### src/rtl/ps2_pkg.sv
// Shared PS/2 definitions: host-transmit FSM states, common command bytes and
// frame construction used by the host transmitter.
package ps2_pkg;

    typedef enum logic [2:0] {
        S_IDLE,
        S_INHIBIT,
        S_START,
        S_SHIFT,
        S_ACK,
        S_WAIT_IDLE
    } state_t;

    localparam logic [7:0] ACK      = 8'hFA;
    localparam logic [7:0] RESEND   = 8'hFE;
    localparam logic [7:0] SET_LEDS = 8'hED;

    // Shift-out order is LSB first: data[0..7], odd parity, stop.
    function automatic logic [9:0] make_frame(input logic [7:0] d);
        return {1'b1, ~^d, d};
    endfunction

endpackage

### src/rtl/ps2_line_filter.sv
// Hysteresis filter for one PS/2 line: the output follows the synchronised input
// only after FILTER_LEN consecutive samples disagree with it.
module ps2_line_filter #(
    parameter int FILTER_LEN = 16
) (
    input  logic clk,
    input  logic rst,
    input  logic raw,
    output logic filt
);
    localparam int CW = $clog2(FILTER_LEN + 1);

    logic [1:0]    sync;
    logic [CW-1:0] cnt;

    // Two-flop synchroniser first: the pad is driven by the device's own clock.
    always_ff @(posedge clk or posedge rst) begin
        if (rst) begin
            sync <= 2'b11;
            cnt  <= '0;
            filt <= 1'b1;
        end else begin
            sync <= {sync[0], raw};
            if (sync[1] == filt) begin
                cnt <= '0;
            end else if (cnt == CW'(FILTER_LEN - 1)) begin
                filt <= sync[1];
                cnt  <= '0;
            end else begin
                cnt <= cnt + 1'b1;
            end
        end
    end

endmodule

### src/rtl/ps2_host_tx.sv
// PS/2 host-to-device transmitter: inhibits the clock, issues request-to-send,
// shifts a byte out on device clock falling edges and checks the device ACK.
module ps2_host_tx
    import ps2_pkg::*;
#(
    parameter int CLK_HZ         = 50_000_000,
    parameter int INHIBIT_CYCLES = 5_000,
    parameter int TIMEOUT_CYCLES = 750_000,
    parameter int FILTER_LEN     = 16
) (
    input  logic       CLOCK_50,
    input  logic       reset,
    input  logic       ps2_clk_in,
    input  logic       ps2_data_in,
    output logic       ps2_clk_oe,
    output logic       ps2_data_oe,
    input  logic [7:0] tx_data,
    input  logic       tx_valid,
    output logic       tx_ready,
    output logic       tx_done,
    output logic       tx_error,
    output logic       busy
);
    localparam int WW = $clog2(TIMEOUT_CYCLES + 1);

    state_t        state, state_nx;
    logic [WW-1:0] wdog;
    logic [9:0]    shreg;
    logic [3:0]    bitcnt;
    logic          data_drv;
    logic          ack_ok;
    logic          clk_f, data_f, clk_prev;
    logic          fall, timeout, accept;

    ps2_line_filter #(.FILTER_LEN(FILTER_LEN)) u_clk_filt (
        .clk (CLOCK_50),
        .rst (reset),
        .raw (ps2_clk_in),
        .filt(clk_f)
    );

    ps2_line_filter #(.FILTER_LEN(FILTER_LEN)) u_data_filt (
        .clk (CLOCK_50),
        .rst (reset),
        .raw (ps2_data_in),
        .filt(data_f)
    );

    assign fall    = clk_prev & ~clk_f;
    // The watchdog also times the inhibit pulse: both count from INHIBIT entry.
    assign timeout = (state != S_IDLE) && (wdog == WW'(TIMEOUT_CYCLES - 1));

    always_comb begin
        state_nx = state;
        accept   = 1'b0;
        tx_done  = 1'b0;
        tx_error = 1'b0;
        case (state)
            S_IDLE: if (tx_valid) begin
                accept   = 1'b1;
                state_nx = S_INHIBIT;
            end
            S_INHIBIT: if (wdog == WW'(INHIBIT_CYCLES - 1)) state_nx = S_START;
            S_START:   state_nx = S_SHIFT;
            S_SHIFT:   if (fall && bitcnt == 4'd9) state_nx = S_ACK;
            S_ACK: if (fall) begin
                state_nx = S_WAIT_IDLE;
                tx_error = data_f;
            end
            S_WAIT_IDLE: if (clk_f && data_f) begin
                state_nx = S_IDLE;
                tx_done  = ack_ok;
            end
            default: state_nx = S_IDLE;
        endcase
        // A NACK already reported its error; a later timeout must not pulse again.
        if (timeout) begin
            state_nx = S_IDLE;
            tx_done  = 1'b0;
            tx_error = !(state == S_WAIT_IDLE && !ack_ok);
        end
    end

    always_ff @(posedge CLOCK_50 or posedge reset) begin
        if (reset) begin
            state    <= S_IDLE;
            wdog     <= '0;
            shreg    <= '0;
            bitcnt   <= '0;
            data_drv <= 1'b0;
            ack_ok   <= 1'b0;
            clk_prev <= 1'b1;
        end else begin
            state    <= state_nx;
            clk_prev <= clk_f;
            if (accept) begin
                shreg  <= make_frame(tx_data);
                wdog   <= '0;
                bitcnt <= '0;
                ack_ok <= 1'b0;
            end else if (state != S_IDLE) begin
                wdog <= wdog + 1'b1;
            end
            case (state)
                S_START: begin
                    data_drv <= 1'b1;
                    bitcnt   <= '0;
                end
                S_SHIFT: if (fall) begin
                    data_drv <= ~shreg[0];
                    shreg    <= {1'b0, shreg[9:1]};
                    bitcnt   <= bitcnt + 1'b1;
                end
                S_ACK: if (fall) ack_ok <= ~data_f;
                default: ;
            endcase
            if (state_nx == S_IDLE) data_drv <= 1'b0;
        end
    end

    assign tx_ready    = (state == S_IDLE);
    assign busy        = (state != S_IDLE);
    assign ps2_clk_oe  = (state == S_INHIBIT);
    assign ps2_data_oe = data_drv &&
                         (state == S_START || state == S_SHIFT || state == S_ACK);

endmodule

### config.mk
export PLATFORM = ihp-sg13g2
export DESIGN_NAME = ps2_host_tx
export DESIGN_NICKNAME = d
export VERILOG_FILES = /design/src/rtl/ps2_pkg.sv /design/src/rtl/ps2_line_filter.sv /design/src/rtl/ps2_host_tx.sv
export SDC_FILE = /design/constraint.sdc
export NUM_CORES = 1
export LEC_CHECK = 0
export BUFFER_PORTS_ARGS = -buffer_cell sg13g2_buf_2
export CAP_MARGIN = 20
export CORE_MARGIN = 20
export CORE_UTILIZATION = 60
export CTS_BUF_LIST = sg13g2_buf_4
export DETAILED_ROUTE_END_ITERATION = 7
export HOLD_SLACK_MARGIN = 0.06
export MAX_ROUTING_LAYER = Metal4
export PLACE_DENSITY = 0.82
export SLEW_MARGIN = 10
export SYNTH_ARGS = -nofsm -noshare
export SYNTH_HDL_FRONTEND = slang
export SYNTH_HIERARCHICAL = 1
export SYNTH_SLANG_ARGS = --single-unit
### constraint.sdc
create_clock -name CLOCK_50 -period 1.9 [get_ports CLOCK_50]
set_input_delay 0.19 -clock CLOCK_50 [delete_from_list [all_inputs] [get_ports CLOCK_50]]
set_output_delay 0.19 -clock CLOCK_50 [all_outputs]
set_load 0.05 [all_outputs]
==> impl_metrics.json, run 1 <==
{
  "wl_metal4_um": 277,
  "dp_hpwl_um": 5460,
  "clock_sinks": 56,
  "ys_ff_latch": 56,
  "finalSetupTns_ns": 0,
  "drc": 0,
  "synth_top_area_share_pct": 54.97,
  "netlist_top_cells_area": "dfrbpq_1 55%, o21ai_1 4.7%, nor2_1 4.5%",
  "status": "finished clean",
  "min_from": "tx_data[2]",
  "drt-total-wl_um": 7340,
  "fin_crit_sh_pct": 91.06,
  "clock_latency_ns": 0.23,
  "syn_area_per_cell_um2": 16.98,
  "die_height_um": 131.2,
  "antenna_found_initial": 0,
  "syn_inst": 294,
  "tapCellCount": 0,
  "synth.distinct_cells": 27,
  "worst_ir_drop_vdd_mv": 3.617,
  "hp-class": "in2reg",
  "antenna_cells": 0,
  "first_global_vias": 2085,
  "wl_per_cell_um": 22.18,
  "grt_pass1_wl_um": 12150,
  "yosys.cell_count.top_type": "dfrbpq_1",
  "postLayoutCoreUtil_pct": 68.16,
  "post-cts-setup-buffers": 0,
  "grt_max_degree": 9,
  "finalCriticalPeriod_ns": 1.730,
  "synth.top_cells.by_count": "56 x dfrbpq_1, 31 x nor2_1, 30 x nand2_1",
  "startpoint_type": "register",
  "reg2reg_slack_ns": 0.49,
  "die-area_um2": 17220,
  "leakagePower_nw": 184.7,
  "synth_ff_type": "dfrbpq_1",
  "drt_first_iter_violations": 101,
  "slew_viol_final": 0,
  "wl_metal2_um": 3835,
  "clkTransAtPathRegs_ns": 0.05,
  "mappedNetlistArea_um2": 4991,
  "fmax_mhz": 578.0,
  "cts_root_buf": "buf_4",
  "ys_seq_area_share_pct": 54.97,
  "vias": 2127,
  "drive_gt1_share_pct": 9.366,
  "nets": 346,
  "path_class": "reg2out",
  "drt_pass1_iterations": 4,
  "crit_required_ns": 1.71,
  "ioPinCount": 19,
  "nFillCells": 367,
  "cts.repair.resized": 0,
  "via_per_inst": 6.426,
  "worst_slew_pin_slew_ns": 0.2964,
  "cts-buffers-inserted": 9,
  "die_x_um": 131.2,
  "drv_fanout": 0,
  "gr-usage-all-layers_pct": 8.548,
  "ant_nets": 0,
  "yosysWarnings": 5,
  "relSlewSlack_pct": 88.18,
  "arrival_ns": 1.54,
  "areaGrowthSynthToFinish_pct": 7.706,
  "rows": 23,
  "ctsHoldBuffers": 2,
  "r2r-start": "wdog[4]$_DFFE_PP0P_",
  "grt_overflow": 0,
  "clk_path_buf_depth": 2,
  "startpoint": "wdog[2]$_DFFE_PP0P_",
  "rsz0062_at_grt": "no",
  "cts_tree": "built",
  "path_max_fanout": 5,
  "clock_skew_ns": 0.006746,
  "htree_num_levels": 3,
  "end_kind": "output port",
  "fp.coreArea_um2": 7887,
  "metal3_wirelength_um": 3228,
  "yosys.area.top_type": "dfrbpq_1",
  "finalHoldViolCount": 0,
  "gp_congestion": 0.5842,
  "setup_violations": 0,
  "numPortBuffers": 18,
  "drv_cap": 0,
  "power_density_nw_per_um2": 462.9,
  "initial_core_util_pct": 63.29,
  "synth_nets": 307
}
[area by class of cell]
cell class / instances / area (µm²) / share of cell area [%]
multi-input cells: 209 / 2077 / 38.64
clock buffers: 9 / 130.6 / 2.430
flip-flops and latches: 56 / 2743 / 51.03
inverters: 22 / 119.8 / 2.227
repair buffers: 35 / 304.8 / 5.670
[sequential cells by signal, indices dropped and copies added (netlist names)]
name	cells
wdog	20
shreg	10
u_clk_filt/cnt	5
u_data_filt/cnt	5
bitcnt	4
state	3
u_clk_filt/sync	2
u_data_filt/sync	2
ack_ok	1
clk_prev	1
data_drv	1
u_clk_filt/filt	1
u_data_filt/filt	1
[worst max-delay path: stages (launching register included)]
cell and delay [ns]:
dfrbpq_1 0.23, nand4_1 0.24, nor2_1 0.19, and4_1 0.26, o21ai_1 0.09, a22oi_1 0.13
buf_2 0.18
[where the power goes]
part           internal (W)  switching (W)
Combinational     0.0000984       0.000120
Clock              0.000175       0.000233
Sequential          0.00178      0.0000789
Total               0.00206       0.000432
[per-stage QoR]
stage / cell area, µm² / std cells / hold slack, ns / total power, W / setup slack, ns
floorplan: 4991 / 294 / 0.1836 / 0.002027 / 0.5103
finish: 5376 / 331 / 0.1748 / 0.002489 / 0.1699
global route: 5376 / 331 / 0.1580 / 0.002577 / 0.04112
global placement: 5213 / 320 / 0.1851 / 0.002088 / 0.5305
detailed placement: 5213 / 320 / 0.1848 / 0.002100 / 0.4157
CTS: 5376 / 331 / 0.1603 / 0.002502 / 0.1565
[layer usage]
layer   global-route usage (%)  vias up  share of wire (%)
Metal1                       -     1133                  -
Metal2                   15.84      954                 52
Metal3                   9.411       40                 44
Metal4                  0.1085        0                3.8
Metal5                       -        -                  0
[worst paths after layout]
path | endpoint | cells after the start
setup / recovery | tx_error | 6
hold / removal | shreg[2]$_DFF_PP0_ | 3
setup reg to reg | wdog[19]$_DFFE_PP0P_ | 5
hold reg to reg | u_data_filt/sync[1]$_DFF_PP1_ | 0
max in group asynchronous | shreg[3]$_DFF_PP0_ | 4
min in group asynchronous | wdog[8]$_DFFE_PP0P_ | 2
[cell families after synthesis]
family                    Yosys count  synth area share (%)
AOI/OAI and AO/OA                  52                 10.57
DFF                                56                 54.97
xor gates and xnor gates           17                 4.944
muxes                               7                 2.545
and+or+nand+nor                   133                 23.56
buffers and inverters              29                 3.417
[cell usage in the layout, fill, tap and decap left out, types with 7 or more instances in the layout]
cell type,instances
nor2b_1,7
and2_1,8
buf_2,18
a22oi_1,14
xnor2_1,11
inv_1,22
a21o_1,7
mux2_1,7
dfrbpq_1,56
o21ai_1,26
buf_1,15
nand2_1,30
nand3_1,23
nor2_1,31
buf_4,9
(Power assumes the default switching activity.)
==> inputs of run 2 (changes only) <==
==> constraint.sdc (replaced) <==
create_clock -name CLOCK_50 -period 1.9 [get_ports CLOCK_50]
set_input_delay 0.285 -clock CLOCK_50 [delete_from_list [all_inputs] [get_ports CLOCK_50]]
set_output_delay 0.285 -clock CLOCK_50 [all_outputs]
set_load 0.05 [all_outputs]
==> impl_metrics.json, run 2 (synthesized netlist as in run 1, its figures left out) <==
{
  "clock_skew_ns": 0.004233,
  "path_max_fanout": 5,
  "status": "finished clean",
  "relSlewSlack_pct": 88.72,
  "p_sw_w": 0.0004343,
  "drv_cap": 0,
  "rows": 23,
  "crit_chain": "nand4_1 -> nor2_1 -> and4_1 -> o21ai_1 -> a22oi_1 -> buf_2",
  "startpoint": "wdog[1]$_DFFE_PP0P_",
  "leakagePower_nw": 184.4,
  "clock_sinks": 56,
  "finalHoldViolCount": 0,
  "antenna_found_initial": 0,
  "rsz0062_at_grt": "no",
  "min_to": "u_clk_filt/sync[0]$_DFF_PP1_",
  "power.share.combinational_pct": 8.8,
  "initial_core_util_pct": 63.29,
  "via_per_inst": 6.322,
  "gr-usage-all-layers_pct": 8.573,
  "die-area_um2": 17220,
  "rr_worst_depth": 5,
  "setup_violations": 0,
  "clkTransAtPathRegs_ns": 0.05,
  "ant_nets": 0,
  "slew_viol_final": 0,
  "min_from": "ps2_clk_in",
  "die_x_um": 131.2,
  "crit_required_ns": 1.62,
  "drc": 0,
  "arrival_ns": 1.45,
  "end_kind": "output port",
  "tapCellCount": 0,
  "cts.repair.resized": 0,
  "power_density_nw_per_um2": 465.5,
  "reg2reg_slack_ns": 0.48,
  "reg2reg_to": "wdog[18]$_DFFE_PP0P_",
  "path_class": "reg2out",
  "vias": 2080,
  "clkPwrFrac_pct": 16.4,
  "antenna_cells": 0,
  "ioPinCount": 19,
  "cts-buffers-inserted": 9,
  "most-common-layout-cells": "56 x dfrbpq_1, 31 x nor2_1, 30 x nand2_1",
  "startpoint_type": "register",
  "top_regs": "wdog (20), shreg (10)",
  "dpl_cell_area_um2": 5215,
  "drive_gt1_share_pct": 9.726,
  "internal_power_w": 0.002054,
  "fmax_mhz": 578.0,
  "die_height_um": 131.2,
  "finalCriticalPeriod_ns": 1.730,
  "grt_overflow": 0,
  "switching_share_pct": 17.46,
  "areaGrowthSynthToFinish_pct": 7.088,
  "crit_path_top_delay_cell": "and4_1",
  "drv_fanout": 0,
  "first_global_vias": 2156,
  "cts_tree": "built",
  "largest_register_ffs": 20,
  "hp-class": "in2reg",
  "fin_crit_sh_pct": 91.06,
  "drt_first_iter_violations": 122,
  "worst_ir_drop_vdd_mv": 4.017,
  "htree_num_levels": 3,
  "slowest_delay_ns": 0.25,
  "largest-register": "wdog",
  "min_delay_path_depth": 2,
  "fp.coreArea_um2": 7887,
  "nets": 344,
  "r2r-start": "wdog[4]$_DFFE_PP0P_",
  "clock_latency_ns": 0.23,
  "clk_path_buf_depth": 2,
  "cts_root_buf": "buf_4",
  "dp_hpwl_um": 5511,
  "finalSetupTns_ns": 0,
  "drt-total-wl_um": 7202,
  "grt_pass1_wl_um": 12230,
  "post-cts-setup-buffers": 0,
  "seqPwrFrac_pct": 74.8,
  "grt_max_degree": 9,
  "layout_commonest_cell": "dfrbpq_1",
  "ctsHoldBuffers": 0,
  "numPortBuffers": 18,
  "drt_pass1_iterations": 4,
  "wl_per_cell_um": 21.89,
  "design_area_um2": 5345,
  "worst_slew_pin_slew_ns": 0.2828,
  "gp_congestion": 0.5872
}
run 2: cell count changes in the layout (fill, tap and decap cells not counted), sizes merged:
cell / before / now
dlygate4sd3: 2 / 0
run 2: cell type report:
class | count | area (µm²)
inverter | 22 | 119.8
clock buffer | 9 | 130.6
fill | 376 | 2542
sequential | 56 | 2743
timing repair buffer | 33 | 274.0
multi-input combinational | 209 | 2077
run 2: worst max-delay path by stage:
stage | to | slack, ns
after floorplan | tx_error | 0.46
after global placement | tx_error | 0.45
after detailed placement | tx_error | 0.41
after CTS | tx_error | 0.14
after global routing | tx_error | 0.002
final | tx_error | 0.17
run 2: routing by layer:
metal	wire (µm)	GRT usage [%]	up-vias	part of all wire (%)
Metal1	-	-	1128	-
Metal5	0	-	-	0
Metal4	162	0	0	2.2
Metal3	3075	9.534	30	43
Metal2	3964	15.87	922	55
run 2: metrics by stage:
step | hold WS, ns | utilization (%) | cells | setup WS, ns | total power [W]
2_1_floorplan | 0.1836 | - | 294 | 0.4625 | 0.002027
3_3_place_gp | 0.1842 | 66.11 | 320 | 0.4548 | 0.002088
3_5_place_dp | 0.1842 | 66.11 | 320 | 0.4118 | 0.002100
4_1_cts | 0.1402 | 67.77 | 329 | 0.1428 | 0.002500
5_1_grt | 0.1230 | 67.77 | 329 | 0.001661 | 0.002576
6_report | 0.1518 | 67.77 | 329 | 0.1698 | 0.002488
run 2: critical path: cells and delay by family, from the launching register on:
| family | cells | cell delay (ns) |
|---|---|---|
| DFF | 1 | 0.22 |
| AOI/OAI and AO/OA | 2 | 0.18 |
| buffers and inverters | 1 | 0.17 |
| and+or+nand+nor | 3 | 0.65 |
run 2: power by group through the flow:
stage	registers (W)	clock network (W)	logic, W
6_report	0.00186	0.000407	0.000220
5_1_grt	0.00187	0.000457	0.000249
4_1_cts	0.00186	0.000419	0.000221
3_5_place_dp	0.00188	0	0.000216
3_3_place_gp	0.00188	0	0.000211
2_1_floorplan	0.00186	0	0.000166
==> inputs of run 3 (changes only) <==
Settings changed: CTS_BUF_LIST sg13g2_buf_4 to sg13g2_buf_8, PLACE_DENSITY 0.82 to unset, PLACE_DENSITY_LB_ADDON set to 0.05.
==> impl_metrics.json, run 3 (synthesized netlist as in run 1, its figures left out) <==
{
  "clock_sinks": 56,
  "vias": 2132,
  "layout_commonest_cell": "dfrbpq_1",
  "clkTransAtPathRegs_ns": 0.03,
  "power_density_nw_per_um2": 497.0,
  "antenna_found_initial": 0,
  "rsz0062_at_grt": "no",
  "design_area_um2": 5434,
  "drt_pass1_iterations": 4,
  "wl_metal2_um": 4067,
  "drt-total-wl_um": 7466,
  "nets": 345,
  "metal3_wirelength_um": 3246,
  "htree_num_levels": 3,
  "drc": 0,
  "worst_slew_pin_slew_ns": 0.3046,
  "via_per_inst": 6.461,
  "antenna_cells": 0,
  "ant_nets": 0,
  "fmax_mhz": 581.0,
  "wl_metal4_um": 152,
  "cts_tree": "built",
  "largest-register": "wdog",
  "path_max_fanout": 8,
  "relSlewSlack_pct": 87.85,
  "path_class": "reg2out",
  "gr-usage-all-layers_pct": 8.540,
  "startpoint_type": "register",
  "die_x_um": 131.2,
  "wl_per_cell_um": 22.62,
  "rows": 23,
  "arrival_ns": 1.44,
  "top_regs": "wdog (20), shreg (10)",
  "gp_congestion": 0.5810,
  "fp.coreArea_um2": 7887,
  "total_power_w": 0.002701,
  "clk_path_buf_depth": 2,
  "setup_violations": 0,
  "finalSetupTns_ns": 0,
  "die-area_um2": 17220,
  "hp-class": "reg2reg",
  "tapCellCount": 0,
  "drv_cap": 0,
  "leakagePower_nw": 181.0,
  "ioPinCount": 19,
  "multiInputGateArea_um2": 2079,
  "worst_ir_drop_vdd_mv": 3.349,
  "drv_fanout": 0,
  "cts-buffers-inserted": 9,
  "first_global_vias": 2135,
  "initial_core_util_pct": 63.29,
  "finalCriticalPeriod_ns": 1.721,
  "hold_slack_ns": 0.1929,
  "clock_skew_ns": 0.004618,
  "grt_overflow": 0,
  "clock_latency_ns": 0.17,
  "cts_root_buf": "buf_8",
  "crit_required_ns": 1.62,
  "dp_hpwl_um": 5626,
  "grt_max_degree": 9,
  "slew_viol_final": 0,
  "numPortBuffers": 18,
  "drt_first_iter_violations": 93,
  "status": "finished clean",
  "drive_gt1_share_pct": 9.697,
  "nFillCells": 381,
  "areaGrowthSynthToFinish_pct": 8.870,
  "end_kind": "output port",
  "dpl_cell_area_um2": 5220,
  "seq_area_um2": 2743,
  "largest_register_ffs": 20,
  "fin_crit_sh_pct": 90.58,
  "die_height_um": 131.2,
  "most-common-layout-cells": "56 x dfrbpq_1, 31 x nor2_1, 30 x nand2_1",
  "grt_pass1_wl_um": 12380,
  "finalHoldViolCount": 0
}
## run 3: changes by cell type in the layout (fill, tap and decap cells not counted), sizes merged
cell	previous run	this run
buf	42	43
## run 3: worst max-delay path, cell delays in order, from the launching register on
cell and delay [ns]:
dfrbpq_1 0.25, or3_2 0.19, inv_1 0.10, nor2_1 0.13, and4_1 0.26, inv_1 0.08
a22oi_1 0.09, buf_2 0.17
## run 3: worst paths after layout
check                                              start                            end  slack [ns]  cells past startpoint
max reg2reg                          wdog[4]$_DFFE_PP0P_           wdog[19]$_DFFE_PP0P_        0.48                      5
min                        u_data_filt/sync[0]$_DFF_PP1_  u_data_filt/sync[1]$_DFF_PP1_        0.19                      0
max                                   state[0]$_DFF_PP0_                       tx_error        0.18                      7
min in group asynchronous                          reset            wdog[4]$_DFFE_PP0P_        0.39                      2
min reg2reg                u_data_filt/sync[0]$_DFF_PP1_  u_data_filt/sync[1]$_DFF_PP1_        0.19                      0
max in group asynchronous                          reset            wdog[7]$_DFFE_PP0P_        1.03                      4
## run 3: power breakdown
part           total (W)  switching, W  internal, W
Sequential       0.00187     0.0000775      0.00179
Combinational   0.000216      0.000119    0.0000965
Clock           0.000618      0.000269     0.000349
## run 3: layer usage
| layer | GRT usage [%] | vias to the layer above | share of wire (%) |
|---|---|---|---|
| Metal5 | - | - | 0 |
| Metal3 | 9.452 | 31 | 43 |
| Metal4 | 0 | 0 | 2.0 |
| Metal2 | 15.87 | 975 | 54 |
| Metal1 | - | 1126 | - |
## run 3: final cells by class
type | instances | area share (%)
repair buffers | 34 | 5.142
multi-input cells | 209 | 38.26
inverters | 22 | 2.204
flip-flops and latches | 56 | 50.48
clock buffers | 9 | 3.907
## run 3: repair_timing
action	in CTS	in global routing
resized for setup	0	1
endpoints found under the setup margin	0	1
setup buffers	0	0
hold buffers	0	0
## run 3: metrics by stage
step	setup slack (ns)	utilization, %	std cells
4_1_cts	0.1138	68.88	330
3_3_place_gp	0.3748	66.18	321
6_report	0.1789	68.90	330
3_5_place_dp	0.3152	66.18	321
5_1_grt	0.07465	68.90	330
2_1_floorplan	0.4625	-	294
